## src/rtl/cpu_pkg.sv

```systemverilog
// Shared CPU-side definitions used by the program loader.
//   CPU_DATA_W : instruction word width
//   CPU_ADDR_W : program address width (matches the 10-bit PC/stack entries)
//   ld_state_t : program loader FSM state encoding
package cpu_pkg;

  localparam int CPU_DATA_W = 16;
  localparam int CPU_ADDR_W = 10;

  typedef enum logic [1:0] {
    LD_IDLE = 2'd0,
    LD_LOAD = 2'd1,
    LD_DONE = 2'd2,
    LD_ERR  = 2'd3
  } ld_state_t;

endpackage

```

## src/rtl/prog_loader_if.sv

```systemverilog
// Bus bundle between the host instruction stream, the program loader, the
// program memory write port and the CPU reset/status lines.
//   master : host side (drives start and the stream, observes status/writes)
//   slave  : loader side
// Stream handshake: a word transfers on a rising clk edge where
// in_valid && in_ready are both 1. While in_valid=1 and in_ready=0 the source
// holds in_data/in_last stable; in_data/in_last are ignored when no transfer
// happens. in_ready does not depend on in_valid.
interface prog_loader_if
  import cpu_pkg::*;
#(
  parameter int DATA_W = CPU_DATA_W,
  parameter int ADDR_W = CPU_ADDR_W
);

  logic              start;
  logic              in_valid;
  logic [DATA_W-1:0] in_data;
  logic              in_last;
  logic              in_ready;
  logic              mem_we;
  logic [ADDR_W-1:0] mem_addr;
  logic [DATA_W-1:0] mem_wdata;
  logic              cpu_hold;
  logic              done;
  logic              error;
  logic [ADDR_W:0]   count;
  logic [DATA_W-1:0] checksum;

  modport master (
    output start, in_valid, in_data, in_last,
    input  in_ready, mem_we, mem_addr, mem_wdata, cpu_hold, done, error,
           count, checksum
  );

  modport slave (
    input  start, in_valid, in_data, in_last,
    output in_ready, mem_we, mem_addr, mem_wdata, cpu_hold, done, error,
           count, checksum
  );

endinterface

```

## src/rtl/prog_loader.sv

```systemverilog
// Program loader: writes a stream of instruction words into program memory
// at consecutive addresses starting from 0 and keeps the CPU in reset until
// a complete program (terminated by in_last) has landed.
// Ports:
//   clk     : system clock, rising edge
//   reset   : asynchronous, active-high reset
//   bus     : prog_loader_if.slave (start, stream in, memory write port,
//             cpu_hold, done, error, count, checksum)
//   o_state : current FSM state (debug visibility)
module prog_loader
  import cpu_pkg::*;
#(
  parameter int DATA_W = CPU_DATA_W,
  parameter int ADDR_W = CPU_ADDR_W,
  parameter int DEPTH  = 1 << CPU_ADDR_W
) (
  input  logic       clk,
  input  logic       reset,
  prog_loader_if.slave bus,
  output ld_state_t  o_state
);

  localparam logic [ADDR_W-1:0] LAST_ADDR = ADDR_W'(DEPTH - 1);

  ld_state_t         r_state;
  ld_state_t         w_next_state;
  logic              w_accept;
  logic              w_restart;

  logic [ADDR_W-1:0] r_addr;      // next write index
  logic [ADDR_W:0]   r_count;
  logic [DATA_W-1:0] r_checksum;
  logic              r_mem_we;
  logic [ADDR_W-1:0] r_mem_addr;
  logic [DATA_W-1:0] r_mem_wdata;

  // Next-state logic. start is only honoured outside LOAD, so a stray pulse
  // mid-load cannot rewind the address.
  always_comb begin
    w_next_state = r_state;
    w_accept     = 1'b0;
    w_restart    = 1'b0;
    case (r_state)
      LD_IDLE, LD_DONE, LD_ERR: begin
        if (bus.start) begin
          w_restart    = 1'b1;
          w_next_state = LD_LOAD;
        end
      end
      LD_LOAD: begin
        w_accept = bus.in_valid;
        if (w_accept) begin
          // in_last wins at the final slot: a program that exactly fills
          // the memory is a success, not an overflow.
          if (bus.in_last) begin
            w_next_state = LD_DONE;
          end else if (r_addr == LAST_ADDR) begin
            w_next_state = LD_ERR;
          end
        end
      end
      default: w_next_state = LD_IDLE;
    endcase
  end

  always_ff @(posedge clk or posedge reset) begin
    if (reset) begin
      r_state <= LD_IDLE;
    end else begin
      r_state <= w_next_state;
    end
  end

  // Write-port register stage. count/checksum update on the same edge that
  // raises mem_we, so they describe exactly the words written so far.
  always_ff @(posedge clk or posedge reset) begin
    if (reset) begin
      r_addr      <= '0;
      r_count     <= '0;
      r_checksum  <= '0;
      r_mem_we    <= 1'b0;
      r_mem_addr  <= '0;
      r_mem_wdata <= '0;
    end else begin
      r_mem_we <= w_accept;
      if (w_accept) begin
        r_mem_addr  <= r_addr;
        r_mem_wdata <= bus.in_data;
        r_addr      <= r_addr + ADDR_W'(1);
        r_count     <= r_count + (ADDR_W + 1)'(1);
        r_checksum  <= r_checksum ^ bus.in_data;
      end else if (w_restart) begin
        r_addr     <= '0;
        r_count    <= '0;
        r_checksum <= '0;
      end
    end
  end

  // Status decodes from the state register: DONE is entered on the same edge
  // that issues the final write, so the CPU release coincides with it.
  assign bus.in_ready  = (r_state == LD_LOAD);
  assign bus.cpu_hold  = (r_state != LD_DONE);
  assign bus.done      = (r_state == LD_DONE);
  assign bus.error     = (r_state == LD_ERR);
  assign bus.mem_we    = r_mem_we;
  assign bus.mem_addr  = r_mem_addr;
  assign bus.mem_wdata = r_mem_wdata;
  assign bus.count     = r_count;
  assign bus.checksum  = r_checksum;
  assign o_state       = r_state;

endmodule

```

## src/flat_wrapper.sv

```systemverilog
// flat-port wrapper written by rule: the top's interface ports become plain ports
module prog_loader_flat import cpu_pkg::*;
#(
  parameter int DATA_W = CPU_DATA_W,
  parameter int ADDR_W = CPU_ADDR_W,
  parameter int DEPTH  = 1 << CPU_ADDR_W
)
  (clk, reset, o_state, bus_start, bus_in_valid, bus_in_data, bus_in_last, bus_in_ready, bus_mem_we, bus_mem_addr, bus_mem_wdata, bus_cpu_hold, bus_done, bus_error, bus_count, bus_checksum);
  prog_loader_if #(.DATA_W(DATA_W), .ADDR_W(ADDR_W)) bus_i ();
  input  logic clk;
  input  logic reset;
  output ld_state_t o_state;
  input wire logic [$bits(bus_i.start)-1:0] bus_start;
  input wire logic [$bits(bus_i.in_valid)-1:0] bus_in_valid;
  input wire logic [$bits(bus_i.in_data)-1:0] bus_in_data;
  input wire logic [$bits(bus_i.in_last)-1:0] bus_in_last;
  output wire logic [$bits(bus_i.in_ready)-1:0] bus_in_ready;
  output wire logic [$bits(bus_i.mem_we)-1:0] bus_mem_we;
  output wire logic [$bits(bus_i.mem_addr)-1:0] bus_mem_addr;
  output wire logic [$bits(bus_i.mem_wdata)-1:0] bus_mem_wdata;
  output wire logic [$bits(bus_i.cpu_hold)-1:0] bus_cpu_hold;
  output wire logic [$bits(bus_i.done)-1:0] bus_done;
  output wire logic [$bits(bus_i.error)-1:0] bus_error;
  output wire logic [$bits(bus_i.count)-1:0] bus_count;
  output wire logic [$bits(bus_i.checksum)-1:0] bus_checksum;
  assign bus_i.start = bus_start;
  assign bus_i.in_valid = bus_in_valid;
  assign bus_i.in_data = bus_in_data;
  assign bus_i.in_last = bus_in_last;
  assign bus_in_ready = bus_i.in_ready;
  assign bus_mem_we = bus_i.mem_we;
  assign bus_mem_addr = bus_i.mem_addr;
  assign bus_mem_wdata = bus_i.mem_wdata;
  assign bus_cpu_hold = bus_i.cpu_hold;
  assign bus_done = bus_i.done;
  assign bus_error = bus_i.error;
  assign bus_count = bus_i.count;
  assign bus_checksum = bus_i.checksum;
  prog_loader #(.DATA_W(DATA_W), .ADDR_W(ADDR_W), .DEPTH(DEPTH)) u_core (.clk(clk), .reset(reset), .bus(bus_i), .o_state(o_state));
endmodule
```

## config.mk

```make
export PLATFORM = asap7
export DESIGN_NAME = prog_loader_flat
export DESIGN_NICKNAME = d
export VERILOG_FILES = /design/src/rtl/cpu_pkg.sv /design/src/rtl/prog_loader_if.sv /design/src/rtl/prog_loader.sv /design/src/flat_wrapper.sv
export SDC_FILE = /design/constraint.sdc
export NUM_CORES = 1
export LEC_CHECK = 0
export BUFFER_PORTS_ARGS = -buffer_cell BUFx4_ASAP7_75t_R
export CORE_MARGIN = 0.5
export CORE_UTILIZATION = 35
export CORNER = TC
export CTS_CLUSTER_DIAMETER = 40
export DETAILED_ROUTE_END_ITERATION = 8
export PLACE_DENSITY = 0.64
export SLEW_MARGIN = 20
export SYNTH_ARGS = -nofsm -noshare
export SYNTH_HDL_FRONTEND = slang
export SYNTH_SLANG_ARGS = --single-unit
export TNS_END_PERCENT = 20
```

## constraint.sdc

```tcl
# times in ps, capacitances in fF
create_clock -name clk -period 650 [get_ports clk]
set_input_delay 32.5 -clock clk [delete_from_list [all_inputs] [get_ports clk]]
set_output_delay 32.5 -clock clk [all_outputs]
set_load 2 [all_outputs]
```

Yosys cells after proc, flatten, opt, wreduce, memory -nomap -nowiden
Index checks and enable logic that the tools add are counted.
W data, S select, Z words.
{"block": "op_classes", "n_reduce_logical": 4, "add_sub_neg": 2, "bitwise": 1, "n_eq_ne": 8, "muxes": 14}
{"cell": "$mux W16", "n": 2}
{"cell": "$mux W11", "n": 2}
{"cell": "$mux W10", "n": 2}
{"cell": "$xor A16 B16 Y16", "n": 1}
{"cell": "$add A11 B1 Y11 const B", "n": 1}
{"cell": "$add A10 B1 Y10 const B", "n": 1}
{"cell": "$eq A10 B10 Y1 const B", "n": 1}
{"cell": "$mux W2", "n": 4}
{"cell": "$ne A2 B2 Y1 const B", "n": 3}
{"cell": "$eq A2 B2 Y1 const B", "n": 2}
{"cell": "$pmux W2 S2", "n": 1}
{"cell": "$mux W1", "n": 3}
{"cell": "$ne A3 B2 Y1 const B", "n": 1}
{"cell": "$reduce_and A3 Y1", "n": 1}
{"cell": "$reduce_or A3 Y1", "n": 1}
{"cell": "$eq A2 B1 Y1 const B", "n": 1}
{"cell": "$logic_not A2 Y1", "n": 1}
{"cell": "$reduce_bool A2 Y1", "n": 1}
{"block": "totals", "regBits": 66, "out_inout_bits": 60, "wordCells": 36, "input_bits": 21}

Longest topological paths before layout
Gate-level depths: netlist of run 1.
{"block": "logic_depth", "word_depth": 5, "depth_mapped": 8, "ltp_nobuf": 5}

Worst setup path after synthesis of run 1
OpenSTA, ideal clock, no wires.
{"block": "synth_path", "kind": "reg-to-reg", "start": "reg u_core.r_addr[2]", "end": "reg u_core.r_state[1], in the netlist u_core.o_state[1]", "synth_period_minus_slack_ps": 271.6, "n_path_buf": 0, "setup_ps": 21.3, "path_slack_ps": 378.4, "required_ps": 628.7, "stages_incl_launch_ff": 5, "t_arrival_ps": 250.3, "cell_sequence": "DFFASRHQNx1 OR5x1 OR4x2 OR4x1 NAND2x1"}
{"block": "synth_between", "elab_chain_cells": 3}
{"element": "from (decl)", "line_no": "prog_loader.sv:30", "rtl": "logic [ADDR_W-1:0] r_addr;"}
{"element": "from (signal assigned)", "line_no": "prog_loader.sv:89", "rtl": "r_addr <= r_addr + ADDR_W'(1);"}
{"element": "$eq A10 B10 Y1", "line_no": "prog_loader.sv:57", "rtl": "end else if (r_addr == LAST_ADDR) begin"}
{"element": "$ne A3 B2 Y1 (no source line)"}
{"element": "$reduce_and A3 Y1 (no source line)"}
{"element": "to (signal assigned)", "line_no": "prog_loader.sv:70", "rtl": "r_state <= w_next_state;"}
{"element": "to (decl)", "line_no": "prog_loader.sv:25", "rtl": "ld_state_t r_state;"}
Every way passes these cells.
A chain may end at the register's enable or synchronous reset.

Worst setup path after layout of run 1
{"block": "layout_path", "start": "reg u_core.r_state[1], in the netlist u_core.o_state[1]", "end": "reg u_core.r_count[8], in the netlist u_core.bus.count[8]"}
{"block": "layout_between", "elab_chain_cells": 4, "word_cells_on_any_way": 9, "cone_classes": "eq/ne (3); mux (3); reduce/logical (3)"}
{"element": "$eq A2 B2 Y1 or $logic_not A2 Y1 (tied branches)", "line_no": "prog_loader.sv:43", "rtl": "case (r_state)"}
{"element": "$reduce_or A3 Y1", "line_no": "prog_loader.sv:43"}
{"element": "$mux W1", "line_no": "prog_loader.sv:43"}
{"element": "$reduce_bool A2 Y1 (no source line)"}
{"element": "to (signal assigned)", "line_no": "prog_loader.sv:90", "rtl": "r_count <= r_count + (ADDR_W + 1)'(1);"}
{"element": "to (decl)", "line_no": "prog_loader.sv:31", "rtl": "logic [ADDR_W:0] r_count;"}
Several ways; a longest one is shown, not always the timed one.

==> results of run 1 <==
-- worst max-delay path, stage by stage, from the launching register on --
cell and delay, ps:
DFFASRHQNx1_ASAP7_75t_R 89, INVx4_ASAP7_75t_R 23, OR3x2_ASAP7_75t_R 85, INVx3_ASAP7_75t_R 124, AND5x1_ASAP7_75t_R 61, AO21x1_ASAP7_75t_R 18
-- where the power goes --
group          total (mW)  internal [mW]  switching [mW]
combinational       0.160         0.0831          0.0772
clock              0.0903         0.0488          0.0415
sequential          0.157          0.139          0.0181
total               0.408          0.271           0.137
-- per-layer routing --
layer / up-vias / GRT usage, %
M6: 0 / 0
M7: - / 0
M5: 0 / 2.92
M1: 1364 / -
M3: 235 / 13.2
M4: 43 / 2.67
M2: 2021 / 18.2
-- worst max path at each step --
| stage | startpoint | slack [ps] | endpoint |
|---|---|---|---|
| after floorplan | u_core.r_addr[2]$_DFFE_PP0P_ | 378 | u_core.o_state[1]$_DFFE_PP0P_ |
| after detailed placement | u_core.o_state[1]$_DFFE_PP0P_ | 228 | u_core.r_addr[4]$_DFFE_PP0P_ |
| after CTS | u_core.o_state[1]$_DFFE_PP0P_ | 226 | u_core.r_addr[4]$_DFFE_PP0P_ |
| final | u_core.o_state[1]$_DFFE_PP0P_ | 215 | u_core.bus.count[8]$_DFFE_PP0P_ |
| after global routing | u_core.o_state[1]$_DFFE_PP0P_ | 199 | u_core.r_addr[4]$_DFFE_PP0P_ |
| after global placement | u_core.o_state[1]$_DFFE_PP0P_ | 236 | u_core.r_addr[4]$_DFFE_PP0P_ |
-- sequential cells by signal, summed over array words and instances, names as in the netlist --
signal / count
u_core.bus.checksum: 16
u_core.bus.count: 11
u_core.bus.mem_addr: 10
u_core.bus.mem_wdata: 16
u_core.bus.mem_we: 1
u_core.o_state: 2
u_core.r_addr: 10
-- synthesized netlist by cell type (2+ instances only) --
| library cell | n | area share [%] |
|---|---|---|
| INVx1_ASAP7_75t_R | 70 | 6.3 |
| DFFASRHQNx1_ASAP7_75t_R | 66 | 51 |
| AO21x1_ASAP7_75t_R | 36 | 6.5 |
| OA21x2_ASAP7_75t_R | 28 | 5.9 |
| AND3x1_ASAP7_75t_R | 18 | 3.2 |
| OR2x2_ASAP7_75t_R | 18 | 3.2 |
| AOI21x1_ASAP7_75t_R | 17 | 4.1 |
| NAND2x1_ASAP7_75t_R | 13 | 2.3 |
| NOR2x1_ASAP7_75t_R | 13 | 2.3 |
| BUFx2_ASAP7_75t_R | 11 | 1.7 |
| OR4x1_ASAP7_75t_R | 9 | 1.9 |
| AND2x2_ASAP7_75t_R | 8 | 1.4 |
| OR3x1_ASAP7_75t_R | 8 | 1.4 |
| AND5x1_ASAP7_75t_R | 6 | 1.4 |
| AND4x1_ASAP7_75t_R | 5 | 1.1 |
| BUFx3_ASAP7_75t_R | 5 | 0.90 |
| OA211x2_ASAP7_75t_R | 4 | 0.96 |
| OA22x2_ASAP7_75t_R | 2 | 0.60 |
| OAI21x1_ASAP7_75t_R | 2 | 0.48 |
-- kinds of logic (layout without fill, tap and decap cells) --
group,Yosys count,in the layout
compound gates,93,93
buf+inv,89,170
flops,66,66
other cells,1,66
simple gates,102,102
-- cell type report --
class / instances / area (um2)
Timing Repair Buffer: 82 / 8.33
Clock buffer: 15 / 1.76
Multi-Input combinational cell: 195 / 18.9
Tie cell: 66 / 2.89
Sequential cell: 66 / 25.0
Clock inverter: 1 / 0.0729
Inverter: 72 / 3.24
Tap cell: 86 / 2.51
Fill cell: 742 / 73.3
-- timing repair --
action / CTS / global route
hold buffers: 0 / 1
setup endpoints to repair: 0 / 0
hold endpoints to repair: 0 / 2
-- per-stage QoR --
| step | hold WS (ps) | cells | total power [mW] |
|---|---|---|---|
| global route | 0.0802 | 583 | 0.424 |
| finish | 5.13 | 583 | 0.408 |
| floorplan | 43.1 | 416 | 0.261 |
| global placement | 59.3 | 566 | 0.320 |
| detailed placement | 59.3 | 566 | 0.321 |
| CTS | 0.924 | 582 | 0.411 |
==> reports/qor_table.md, run 1 <==
| Parameter | This run | Unit |
|:---|:---|:---|
| Buffers on Ports | 80 | - |
| Clock latency at the later pin of the worst-skew pair | 62 | ps |
| Post-CTS repair timing setup buffer count | 0 | - |
| Via density per instance | 6.28 | - |
| # resized after CTS | 0 | - |
| WL M3 | 433 | um |
| Setup ws final | 215 | ps |
| Async S/R FF share, synth | 100 | % |
| Worst flop-to-flop path endpoint | u_core.bus.count[8]$_DFFE_PP0P_ | - |
| Summed area of non-filler cells in the final layout | 62.7 | um2 |
| Xor and xnor fraction of the mapped netlist area | 0 | % |
| H-tree levels | 3 | - |
| Post-synthesis instance area | 48.6 | um2 |
| Largest family of logic cells by synthesized area | compound AO/OA/AOI/OAI gates | - |
| Number of pins exceeding their max-slew limit in the final report | 0 | - |
| TritonCTS clock tree | done | - |
| DRC errors left | 0 | - |
| Worst min-delay path class | in2reg | - |
| Sequential-to-total area share from yosys stat | 51.5 | % |
| Antenna Nets Post-Route | 0 | - |
| RePlAce Congestion | 0.543 | - |
| Sink count of the clock tree | 66 | - |
| Arithmetic-cell share of the synthesized area counting full adders, half adders and majority gates | 0 | % |
| Setup slack of the most critical reg-to-reg path | 215 | ps |
| Final-stage net count | 513 | - |
| Warning count from the yosys run | 1 | - |
| Commonest cells after routing, fill and taps aside | BUFx4_ASAP7_75t_R (89), INVx1_ASAP7_75t_R (69), DFFASRHQNx1_ASAP7_75t_R (66), TIEHIx1_ASAP7_75t_R (66), AO21x1_ASAP7_75t_R (36) | - |
| Buffer depth of the longest clock path | 2 | - |
| Count of distinct cell types in the synthesized netlist | 31 | - |
| Number of cells on the worst reg-to-reg path | 5 | - |
| Total congestion overflow | 0 | - |
| Mean routed wirelength per cell | 1.65 | um |
| Part of the cycle the worst path needs | 66.9 | % |
| # setup viols final | 0 | - |
| Worst setup EP type | flop | - |
| Area of the core region | 136 | um2 |
| TritonRoute pass-1 iters | 2 | - |
| Area growth, synth to finish | 29.1 | % |
| #FFs+latches synth | 66 | - |
| Main synth FF type | DFFASRHQNx1_ASAP7_75t_R | - |
| Worst slew margin relative to its limit | 31.9 | % |
| Worst hold stages | 3 | - |
| CTS root buf | BUFx4_ASAP7_75t_R | - |
| Number of hold violations in the final report | 0 | - |
| Leading cell type in the layout, fill and taps excluded | BUFx4_ASAP7_75t_R | - |
| Min-delay src | bus_in_data[2] | - |
| Row Count | 43 | - |
| Maximum fanout count along the critical path | 80 | - |
| Reg-to-Reg Start | u_core.o_state[1]$_DFFE_PP0P_ | - |
| Final worst path period need | 435 | ps |
| Die footprint | 163 | um2 |
| Classification of the worst setup path | reg2reg | - |
| M2 wire length | 396 | um |
| Number of top-level pins | 81 | - |
| Total leakage power | 45.3 | nW |
| Required time worst endpoint | 695 | ps |
| M4 wire length | 100 | um |
| Total Neg Setup Slack | 0 | ps |
| End-of-flow core utilization | 46.1 | % |
| Compound-Gate Fraction of Synth Area | 19.5 | % |
| Count of max-cap constraint violations | 0 | - |
| HPWL Detailed | 649 | um |
| Cell count after synthesis | 351 | - |
| Share of layout cells above drive strength 1 | 33.0 | % |
| Worst Tran Pin Value | 218 | ps |
| Total power per unit cell area | 6500 | mW/mm2 |
| Worst VDD drop | 0.00189 | V |
| Placed instance area | 60.8 | um2 |
| First-pass GRT wire length | 1560 | um |
| Inserted Clock Buffers | 9 | - |
| Starting density of the core | 35.7 | % |
| Worst Path Arrival | 480 | ps |
| Category of the worst setup path launch point | flop | - |
| DR iter-0 viols | 79 | - |
| Terminating pin of the worst hold path | u_core.bus.checksum[2]$_DFFE_PP0P_ | - |
| Clock-pin slew reported for the worst setup and hold paths after clock tree synthesis | 20 | ps |
| Unrepaired setup endpoints after global routing | false | - |
| DIE WIDTH | 12.8 | um |
| Overall fraction of global-route tracks in use | 7.44 | % |
| Antenna Cells | 0 | - |
| Highest metal layer used by the detailed router | M5 | - |
| Height of the die | 12.8 | um |
| Max frequency | 2.30 | GHz |
| Via count | 3663 | - |
| Clock Skews | 3.39 | ps |
| Outcome | completed | - |
| Average footprint of a synthesized cell | 0.138 | um2 |
| Worst slack, placed | 228 | ps |
| Maximum number of pins on one net before global-route repair | 81 | - |
| Number of global-route vias before repair | 3337 | - |
| Total Routed Length | 963 | um |
| Simple logic cell fraction of the synthesized area | 19.4 | % |
Note: power is estimated with default switching activity, not from simulation.
==> run 2: changes to the inputs <==
- ABC_AREA: unset -> 1
- PLACE_DENSITY: 0.64 -> 0.66
- clock period: 650 -> 385 ps (I/O delays scaled with it)
==> run 2 against run 1 <==
Compared with the run above: routed wire length fell by 7.1%; non-clock buffer count increased by 15; highest routed layer unchanged; combinational power rose by 130%; via count is 7.9% lower; sequential power up 81%; sequential share of layout area fell by 0.46 points; cell area grew 1.2%; clock-buffer cell count fell by 2.
==> reports/qor_table.md, run 2 <==
| Parameter | This run | Unit | Delta |
|:---|:---|:---|:---|
| Antenna Cells | 0 | - | unchanged |
| DR iter-0 viols | 68 | - | -14% |
| Total congestion overflow | 0 | - | unchanged |
| Overall fraction of global-route tracks in use | 7.18 | % | -0.26 points |
| First-pass GRT wire length | 1470 | um | -5.2% |
| Die footprint | 161 | um2 | -1.6% |
| Number of global-route vias before repair | 3185 | - | -4.6% |
| Total Neg Setup Slack | 0 | ps | unchanged |
| Clock-pin slew reported for the worst setup and hold paths after clock tree synthesis | 22 | ps | about the same |
| Highest metal layer used by the detailed router | M5 | - |  |
| Clock Skews | 4.07 | ps | +0.674 ps |
| Worst min-delay path class | in2reg | - |  |
| Outcome | completed | - |  |
| RePlAce Congestion | 0.535 | - | -1.4% |
| Worst flop-to-flop path endpoint | u_core.r_addr[7]$_DFFE_PP0P_ | - |  |
| Classification of the worst setup path | reg2reg | - |  |
| M2 wire length | 356 | um | -10% |
| Share of layout cells above drive strength 1 | 28.0 | % | -4.9 points |
| Terminating pin of the worst hold path | u_core.bus.mem_wdata[3]$_DFFE_PP0P_ | - |  |
| Most frequent cells after synthesis | INVx1_ASAP7_75t_R (69), DFFASRHQNx1_ASAP7_75t_R (66), AO21x1_ASAP7_75t_R (45), NOR2x1_ASAP7_75t_R (31), AND3x1_ASAP7_75t_R (19) | - |  |
| Height of the die | 12.7 | um | -0.81% |
| Worst Tran Pin Value | 152 | ps | -65.9 ps |
| Total power per unit cell area | 12700 | mW/mm2 | +95% |
| Category of the worst setup path launch point | flop | - |  |
| Post-CTS repair timing setup buffer count | 0 | - | unchanged |
| Leading cell type in the layout, fill and taps excluded | BUFx4_ASAP7_75t_R | - |  |
| Worst hold stages | 3 | - | unchanged |
| M4 wire length | 83 | um | -17% |
| Count of distinct cell types in the synthesized netlist | 27 | - | -13% |
| #FFs+latches synth | 66 | - | unchanged |
| Via count | 3373 | - | -7.9% |
| Min-delay src | bus_in_data[3] | - |  |
| # setup viols final | 0 | - | unchanged |
| CTS root buf | BUFx4_ASAP7_75t_R | - |  |
| Number of cells on the worst reg-to-reg path | 9 | - | +4 |
| Final worst path period need | 325 | ps | -110 ps |
| Worst Path Arrival | 381 | ps | -99 ps |
| Inserted Clock Buffers | 9 | - | unchanged |
| Most area-hungry cell type in the Yosys netlist | DFFASRHQNx1_ASAP7_75t_R | - |  |
| Number of top-level pins | 81 | - | unchanged |
| Cell count after synthesis | 325 | - | -7.4% |
| Required time worst endpoint | 441 | ps | -254 ps |
| TritonCTS clock tree | done | - |  |
| Mean routed wirelength per cell | 1.55 | um | -6.3% |
| Total leakage power | 45.3 | nW | -0.12% |
| Main synth FF type | DFFASRHQNx1_ASAP7_75t_R | - |  |
| Sequential-to-total area share from yosys stat | 52.4 | % | +0.91 points |
| CP max-delay cell | DFFASRHQNx1_ASAP7_75t_R | - |  |
| Crit-path max cell delay | 87 | ps | -37 ps |
| Maximum fanout count along the critical path | 19 | - | -76% |
| DIE WIDTH | 12.7 | um | -0.81% |
| Warning count from the yosys run | 1 | - | unchanged |
| Setup slack of the most critical reg-to-reg path | 60 | ps | -155 ps |
| # fillers | 696 | - | -6.2% |
| Worst VDD drop | 0.00362 | V | +91% |
| Max frequency | 3.07 | GHz | +34% |
| Starting density of the core | 35.4 | % | -0.30 points |
| Async S/R FF share, synth | 100 | % | unchanged |
| Part of the cycle the worst path needs | 84.5 | % | +18 points |
| Cell breakdown of the critical path | INVx3 > NOR2x2 > NAND2x2 > BUFx3 > NOR2x1 > NAND2x1 > NOR2x1 > NAND2x1 > NAND2x1 | - |  |
| Buffers on Ports | 80 | - | unchanged |
| Worst slew margin relative to its limit | 52.5 | % | +21 points |
| Unrepaired setup endpoints after global routing | false | - |  |
| Post-synthesis instance area | 47.7 | um2 | -1.7% |
| Row Count | 43 | - | unchanged |
| Clock latency at the later pin of the worst-skew pair | 62 | ps | about the same |
| Top cell type's share of synthesized area | 52.4 | % | +0.91 points |
| Worst slack, placed | 62.7 | ps | -166 ps |
| Setup ws final | 59.6 | ps | -155 ps |
| Count of max-cap constraint violations | 0 | - | unchanged |
| Maximum number of pins on one net before global-route repair | 67 | - | -17% |
| DRC errors left | 0 | - | unchanged |
| Via density per instance | 5.84 | - | -7.1% |
| Cells taking the most area after synthesis | DFFASRHQNx1_ASAP7_75t_R (52%), AO21x1_ASAP7_75t_R (8.2%), INVx1_ASAP7_75t_R (6.3%) | - |  |
| HPWL Detailed | 653 | um | +0.60% |
| Area growth, synth to finish | 32.9 | % |  |
| Worst setup EP type | flop | - |  |
| Total Routed Length | 895 | um | -7.1% |
| H-tree levels | 3 | - | unchanged |
| WL M3 | 424 | um | -2.1% |
| Area of the core region | 135 | um2 | -0.92% |
| Number of pins exceeding their max-slew limit in the final report | 0 | - | unchanged |
| Cell seen most often among critical-path stages | NAND2x1_ASAP7_75t_R | - |  |
| TritonRoute pass-1 iters | 2 | - | unchanged |
| Buffer depth of the longest clock path | 2 | - | unchanged |
| Count leader, synth | INVx1_ASAP7_75t_R | - |  |
| Average footprint of a synthesized cell | 0.147 | um2 | +6.1% |
| Antenna Nets Post-Route | 0 | - | unchanged |
| Sink count of the clock tree | 66 | - | unchanged |
| Reg-to-Reg Start | u_core.o_state[1]$_DFFE_PP0P_ | - |  |
| Final-stage net count | 508 | - | -0.97% |
| Commonest cells after routing, fill and taps aside | BUFx4_ASAP7_75t_R (89), INVx1_ASAP7_75t_R (68), DFFASRHQNx1_ASAP7_75t_R (66), TIEHIx1_ASAP7_75t_R (66), AO21x1_ASAP7_75t_R (45) | - |  |
| Number of hold violations in the final report | 0 | - | unchanged |
-- run 2: changes by cell type after synthesis, moves of 8 or more --
cell                 previous run  this run
OA21x2_ASAP7_75t_R             28         3
NOR2x1_ASAP7_75t_R             13        31
NOR3x1_ASAP7_75t_R              1        18
OR2x2_ASAP7_75t_R              18         1
AOI21x1_ASAP7_75t_R            17         4
AO21x1_ASAP7_75t_R             36        45
OR4x1_ASAP7_75t_R               9         0
XOR2x2_ASAP7_75t_R              0         9
BUFx2_ASAP7_75t_R              11         3
-- run 2: per-stage QoR --
step	hold slack [ps]	total power [mW]	area, um2	cells	utilization (%)
floorplan	37.7	0.535	50.6	390	-
global placement	58.8	0.657	60.8	550	45.1
detailed placement	58.8	0.661	60.8	550	45.1
CTS	0.105	0.810	63.0	571	46.7
global route	0.194	0.837	63.5	578	47.1
finish	3.38	0.805	63.5	578	47.1
-- run 2: where the power goes --
part	switching [mW]	internal [mW]	total [mW]	leakage, nW
clock	0.0735	0.0759	0.149	2.21
sequential	0.0425	0.241	0.284	10.3
combinational	0.195	0.177	0.372	32.8
total	0.311	0.494	0.805	45.3
-- run 2: layout make-up --
| class | instances | area, um2 | share of cell area [%] |
|---|---|---|---|
| multi-input combinational | 175 | 18.5 | 29.1 |
| inverter | 72 | 3.27 | 5.15 |
| tap | 86 | 2.51 | 3.95 |
| clock buffer | 13 | 1.55 | 2.44 |
| timing repair buffer | 97 | 9.54 | 15.0 |
| sequential | 66 | 25.0 | 39.4 |
| clock inverter | 3 | 0.248 | 0.391 |
| tie | 66 | 2.89 | 4.55 |
-- run 2: worst max-delay path by stage --
stage | startpoint | to | slack, ps | cells after the start
6_report | u_core.o_state[1]$_DFFE_PP0P_ | u_core.r_addr[7]$_DFFE_PP0P_ | 60 | 9
4_1_cts | u_core.o_state[1]$_DFFE_PP0P_ | u_core.r_addr[7]$_DFFE_PP0P_ | 58 | 9
2_1_floorplan | u_core.o_state[1]$_DFFE_PP0P_ | u_core.o_state[1]$_DFFE_PP0P_ | 114 | 9
3_5_place_dp | u_core.o_state[1]$_DFFE_PP0P_ | u_core.r_addr[7]$_DFFE_PP0P_ | 63 | 9
3_3_place_gp | u_core.o_state[1]$_DFFE_PP0P_ | u_core.o_state[1]$_DFFE_PP0P_ | 71 | 9
5_1_grt | u_core.o_state[1]$_DFFE_PP0P_ | u_core.r_addr[7]$_DFFE_PP0P_ | 45 | 9
-- run 2: what timing repair did --
action | 4_1_cts | 5_1_grt
resized for setup | 0 | 0
hold endpoints to repair | 39 | 7
hold buffers | 5 | 7
-- run 2: logic make-up after synthesis --
group,Yosys count,share of synthesized area (%)
other,1,0.0916
XOR/XNOR,9,3.02
AND/OR/NAND/NOR,96,20.9
buffers and inverters,83,8.85
AO/OA/AOI/OAI,70,14.7
flip-flops,66,52.4
-- run 2: per-layer routing --
layer / vias up / track usage [%]
M4: 44 / 2.42
M3: 196 / 14.1
M1: 1276 / -
M6: 0 / 0
M7: - / 0
M2: 1857 / 16.1
M5: 0 / 2.69
-- run 2: worst max-delay path: cells and delay by family, from the launching register on --
family                 cells  cell delay [ps]
DFF                        1               87
and+or+nand+nor            7              169
buffers and inverters      2               60
==> run 3: changes to the inputs <==
- ABC_AREA: 1 -> 0
- clock period: 385 -> 295 ps (I/O delays scaled with it)
==> run 3 against run 2 <==
Compared with the run above: die area is 1.6% higher; flip-flop and latch count stayed put; first-iteration DRC count is 50% higher; cell count is 8.0% higher; via count is 11% higher; critical endpoint is now u_core.bus.checksum[11]$_DFFE_PP0P_.
==> reports/qor_table.md, run 3 (synthesis results as in run 1) <==
| Parameter | This run | Unit | Delta |
|:---|:---|:---|:---|
| Outcome | completed | - |  |
| Total Routed Length | 989 | um | +11% |
| Via count | 3745 | - | +11% |
| Area growth, synth to finish | 36.4 | % |  |
| Worst min-delay path class | in2reg | - |  |
| Total Neg Setup Slack | 0 | ps | unchanged |
| Category of the worst setup path launch point | flop | - |  |
| Number of hold violations in the final report | 0 | - | unchanged |
| Worst Tran Pin Value | 144 | ps | -8.06 ps |
| Worst setup EP type | flop | - |  |
| Buffers on Ports | 80 | - | unchanged |
| M4 usage in global routing | 3.08 | % | +0.66 points |
| Clock-pin slew reported for the worst setup and hold paths after clock tree synthesis | 20 | ps | about the same |
| # fillers | 717 | - | +3.0% |
| Gr busiest metal | M2 | - |  |
| Total congestion overflow | 0 | - | unchanged |
| # resized after CTS | 0 | - | unchanged |
| Starting density of the core | 35.7 | % | +0.30 points |
| Mean routed wirelength per cell | 1.58 | um | +2.4% |
| Sink count of the clock tree | 66 | - | unchanged |
| Clock Skews | 3.54 | ps | -0.528 ps |
| HPWL Detailed | 678 | um | +3.8% |
| Final worst path period need | 276 | ps | -49.8 ps |
| Worst Path Arrival | 319 | ps | -62 ps |
| Internal cell power | 624 | uW | +26% |
| Height of the die | 12.8 | um | +0.81% |
| Antenna Cells | 0 | - | unchanged |
| Share of layout cells above drive strength 1 | 38.1 | % | +10 points |
| Number of top-level pins | 81 | - | unchanged |
| Sw frac | 32.8 | % | -5.9 points |
| Worst hold stages | 4 | - | +1 |
| Power dissipated by switching net loads | 304 | uW | -2.2% |
| Area of the core region | 136 | um2 | +0.93% |
| RePlAce Congestion | 0.541 | - | +1.2% |
| Count of max-cap constraint violations | 0 | - | unchanged |
| Buffer depth of the longest clock path | 2 | - | unchanged |
| Post-CTS repair timing setup buffer count | 0 | - | unchanged |
| Number of cells on the worst reg-to-reg path | 6 | - | -3 |
| TritonCTS clock tree | done | - |  |
| DRC errors left | 0 | - | unchanged |
| Overall fraction of global-route tracks in use | 7.83 | % | +0.65 points |
| Number of pins exceeding their max-slew limit in the final report | 0 | - | unchanged |
| TritonRoute pass-1 iters | 4 | - | +2 |
| Global routing M3 resource utilization | 14.2 | % | +0.15 points |
| Worst slew margin relative to its limit | 55.0 | % | +2.5 points |
| Filler-free cell count of the finished design | 624 | - | +8.0% |
| Clock latency at the later pin of the worst-skew pair | 62 | ps | about the same |
| CTS root buf | BUFx4_ASAP7_75t_R | - |  |
| Final-stage net count | 554 | - | +9.1% |
| Via density per instance | 6.00 | - | +2.8% |
| DIE WIDTH | 12.8 | um | +0.81% |
| Cts hold-fix bufs | 26 | - | +21 |
| M2 capacity usage during global routing | 18.4 | % | +2.3 points |
| Die footprint | 163 | um2 | +1.6% |
| Classification of the worst setup path | reg2reg | - |  |
| Part of the cycle the worst path needs | 93.4 | % | +8.9 points |
| First-pass GRT wire length | 1630 | um | +11% |
| Combinational power share | 40.0 | % | -6.2 points |
| Maximum number of pins on one net before global-route repair | 38 | - | -43% |
| Maximum fanout count along the critical path | 28 | - | +9 |
| Antenna Nets Post-Route | 0 | - | unchanged |
| Row Count | 43 | - | unchanged |
| Unrepaired setup endpoints after global routing | false | - |  |
| Commonest cells after routing, fill and taps aside | BUFx4_ASAP7_75t_R (89), INVx1_ASAP7_75t_R (69), DFFASRHQNx1_ASAP7_75t_R (66), TIEHIx1_ASAP7_75t_R (66) | - |  |
| Leading cell type in the layout, fill and taps excluded | BUFx4_ASAP7_75t_R | - |  |
| Number of global-route vias before repair | 3450 | - | +8.3% |
| Worst VDD drop | 0.00477 | V | +32% |
| H-tree levels | 3 | - | unchanged |
| Total power per unit cell area | 14000 | mW/mm2 | +10% |
| Max frequency | 3.63 | GHz | +18% |
| # setup viols final | 0 | - | unchanged |
| Total instance count after detailed placement | 574 | - | +4.4% |
| Inserted Clock Buffers | 9 | - | unchanged |
| DR iter-0 viols | 102 | - | +50% |
| Required time worst endpoint | 339 | ps | -102 ps |
| Total leakage power | 49.6 | nW | +9.5% |
| Share of power burned in the clock network | 22.9 | % | +4.3 points |
| Part of the total power dissipated in sequential elements | 37.1 | % | +1.8 points |
## run 3: cell count changes in the layout (fill, tap and decap cells not counted), moves of 13 or more
cell | previous run | this run
OA21x2_ASAP7_75t_R | 3 | 28
BUFx2_ASAP7_75t_R | 13 | 36
NOR2x1_ASAP7_75t_R | 31 | 13
NOR3x1_ASAP7_75t_R | 18 | 1
OR2x2_ASAP7_75t_R | 1 | 18
AOI21x1_ASAP7_75t_R | 4 | 17
## run 3: metrics by stage
stage / power [mW] / util [%] / cell area, um2 / setup slack [ps] / hold WS [ps]
final: 0.928 / 48.7 / 66.3 / 19.4 / 3.00
after global routing: 0.966 / 48.7 / 66.3 / 14.8 / 0.229
after CTS: 0.934 / 48.3 / 65.7 / 24.5 / 0.0514
after detailed placement: 0.715 / 45.4 / 61.8 / 27.7 / 53.2
after global placement: 0.712 / 45.4 / 61.8 / 32.5 / 53.2
after floorplan: 0.575 / - / 51.4 / 23.4 / 25.4
## run 3: layout make-up
cell class                 instances  area, um2  area share, %
sequential                        66       25.0           37.7
multi-input combinational        195       18.9           28.5
timing repair buffer             123       11.7           17.7
inverter                          72       3.24           4.88
tie                               66       2.89           4.35
tap                               86       2.51           3.78
clock buffer                      16       2.00           3.01
## run 3: worst max-delay path: stages, from the launching register on
cell	delay (ps)
DFFASRHQNx1_ASAP7_75t_R	71
INVx4_ASAP7_75t_R	18
OR3x2_ASAP7_75t_R	40
INVx3_ASAP7_75t_R	33
BUFx6f_ASAP7_75t_R	39
AND3x1_ASAP7_75t_R	30
AO21x1_ASAP7_75t_R	17
## run 3: layer usage
metal	vias to the layer above	routed length, um
M7	-	0
M6	0	0
M5	0	35
M4	54	91
M3	220	469
M2	2025	392
M1	1446	-
## run 3: power groups by stage
stage                     Sequential, mW  Combinational (mW)  Clock [mW]
after detailed placement           0.350               0.365           0
final                              0.344               0.371       0.213
after global routing               0.348               0.390       0.227
after CTS                          0.345               0.372       0.217
after floorplan                    0.343               0.232           0
after global placement             0.349               0.362           0
## run 3: path summary, 6_finish.rpt
check | slack, ps | startpoint | to
max | 19 | u_core.o_state[1]$_DFFE_PP0P_ | u_core.bus.checksum[11]$_DFFE_PP0P_
min | 3 | bus_in_data[1] | u_core.bus.checksum[1]$_DFFE_PP0P_
max reg2reg | 19 | u_core.o_state[1]$_DFFE_PP0P_ | u_core.bus.checksum[11]$_DFFE_PP0P_
min reg2reg | 58 | u_core.bus.mem_addr[1]$_DFFE_PP0P_ | u_core.bus.mem_addr[1]$_DFFE_PP0P_
max in group asynchronous | 184 | reset | u_core.bus.mem_wdata[4]$_DFFE_PP0P_
min in group asynchronous | 3 | reset | u_core.bus.checksum[9]$_DFFE_PP0P_
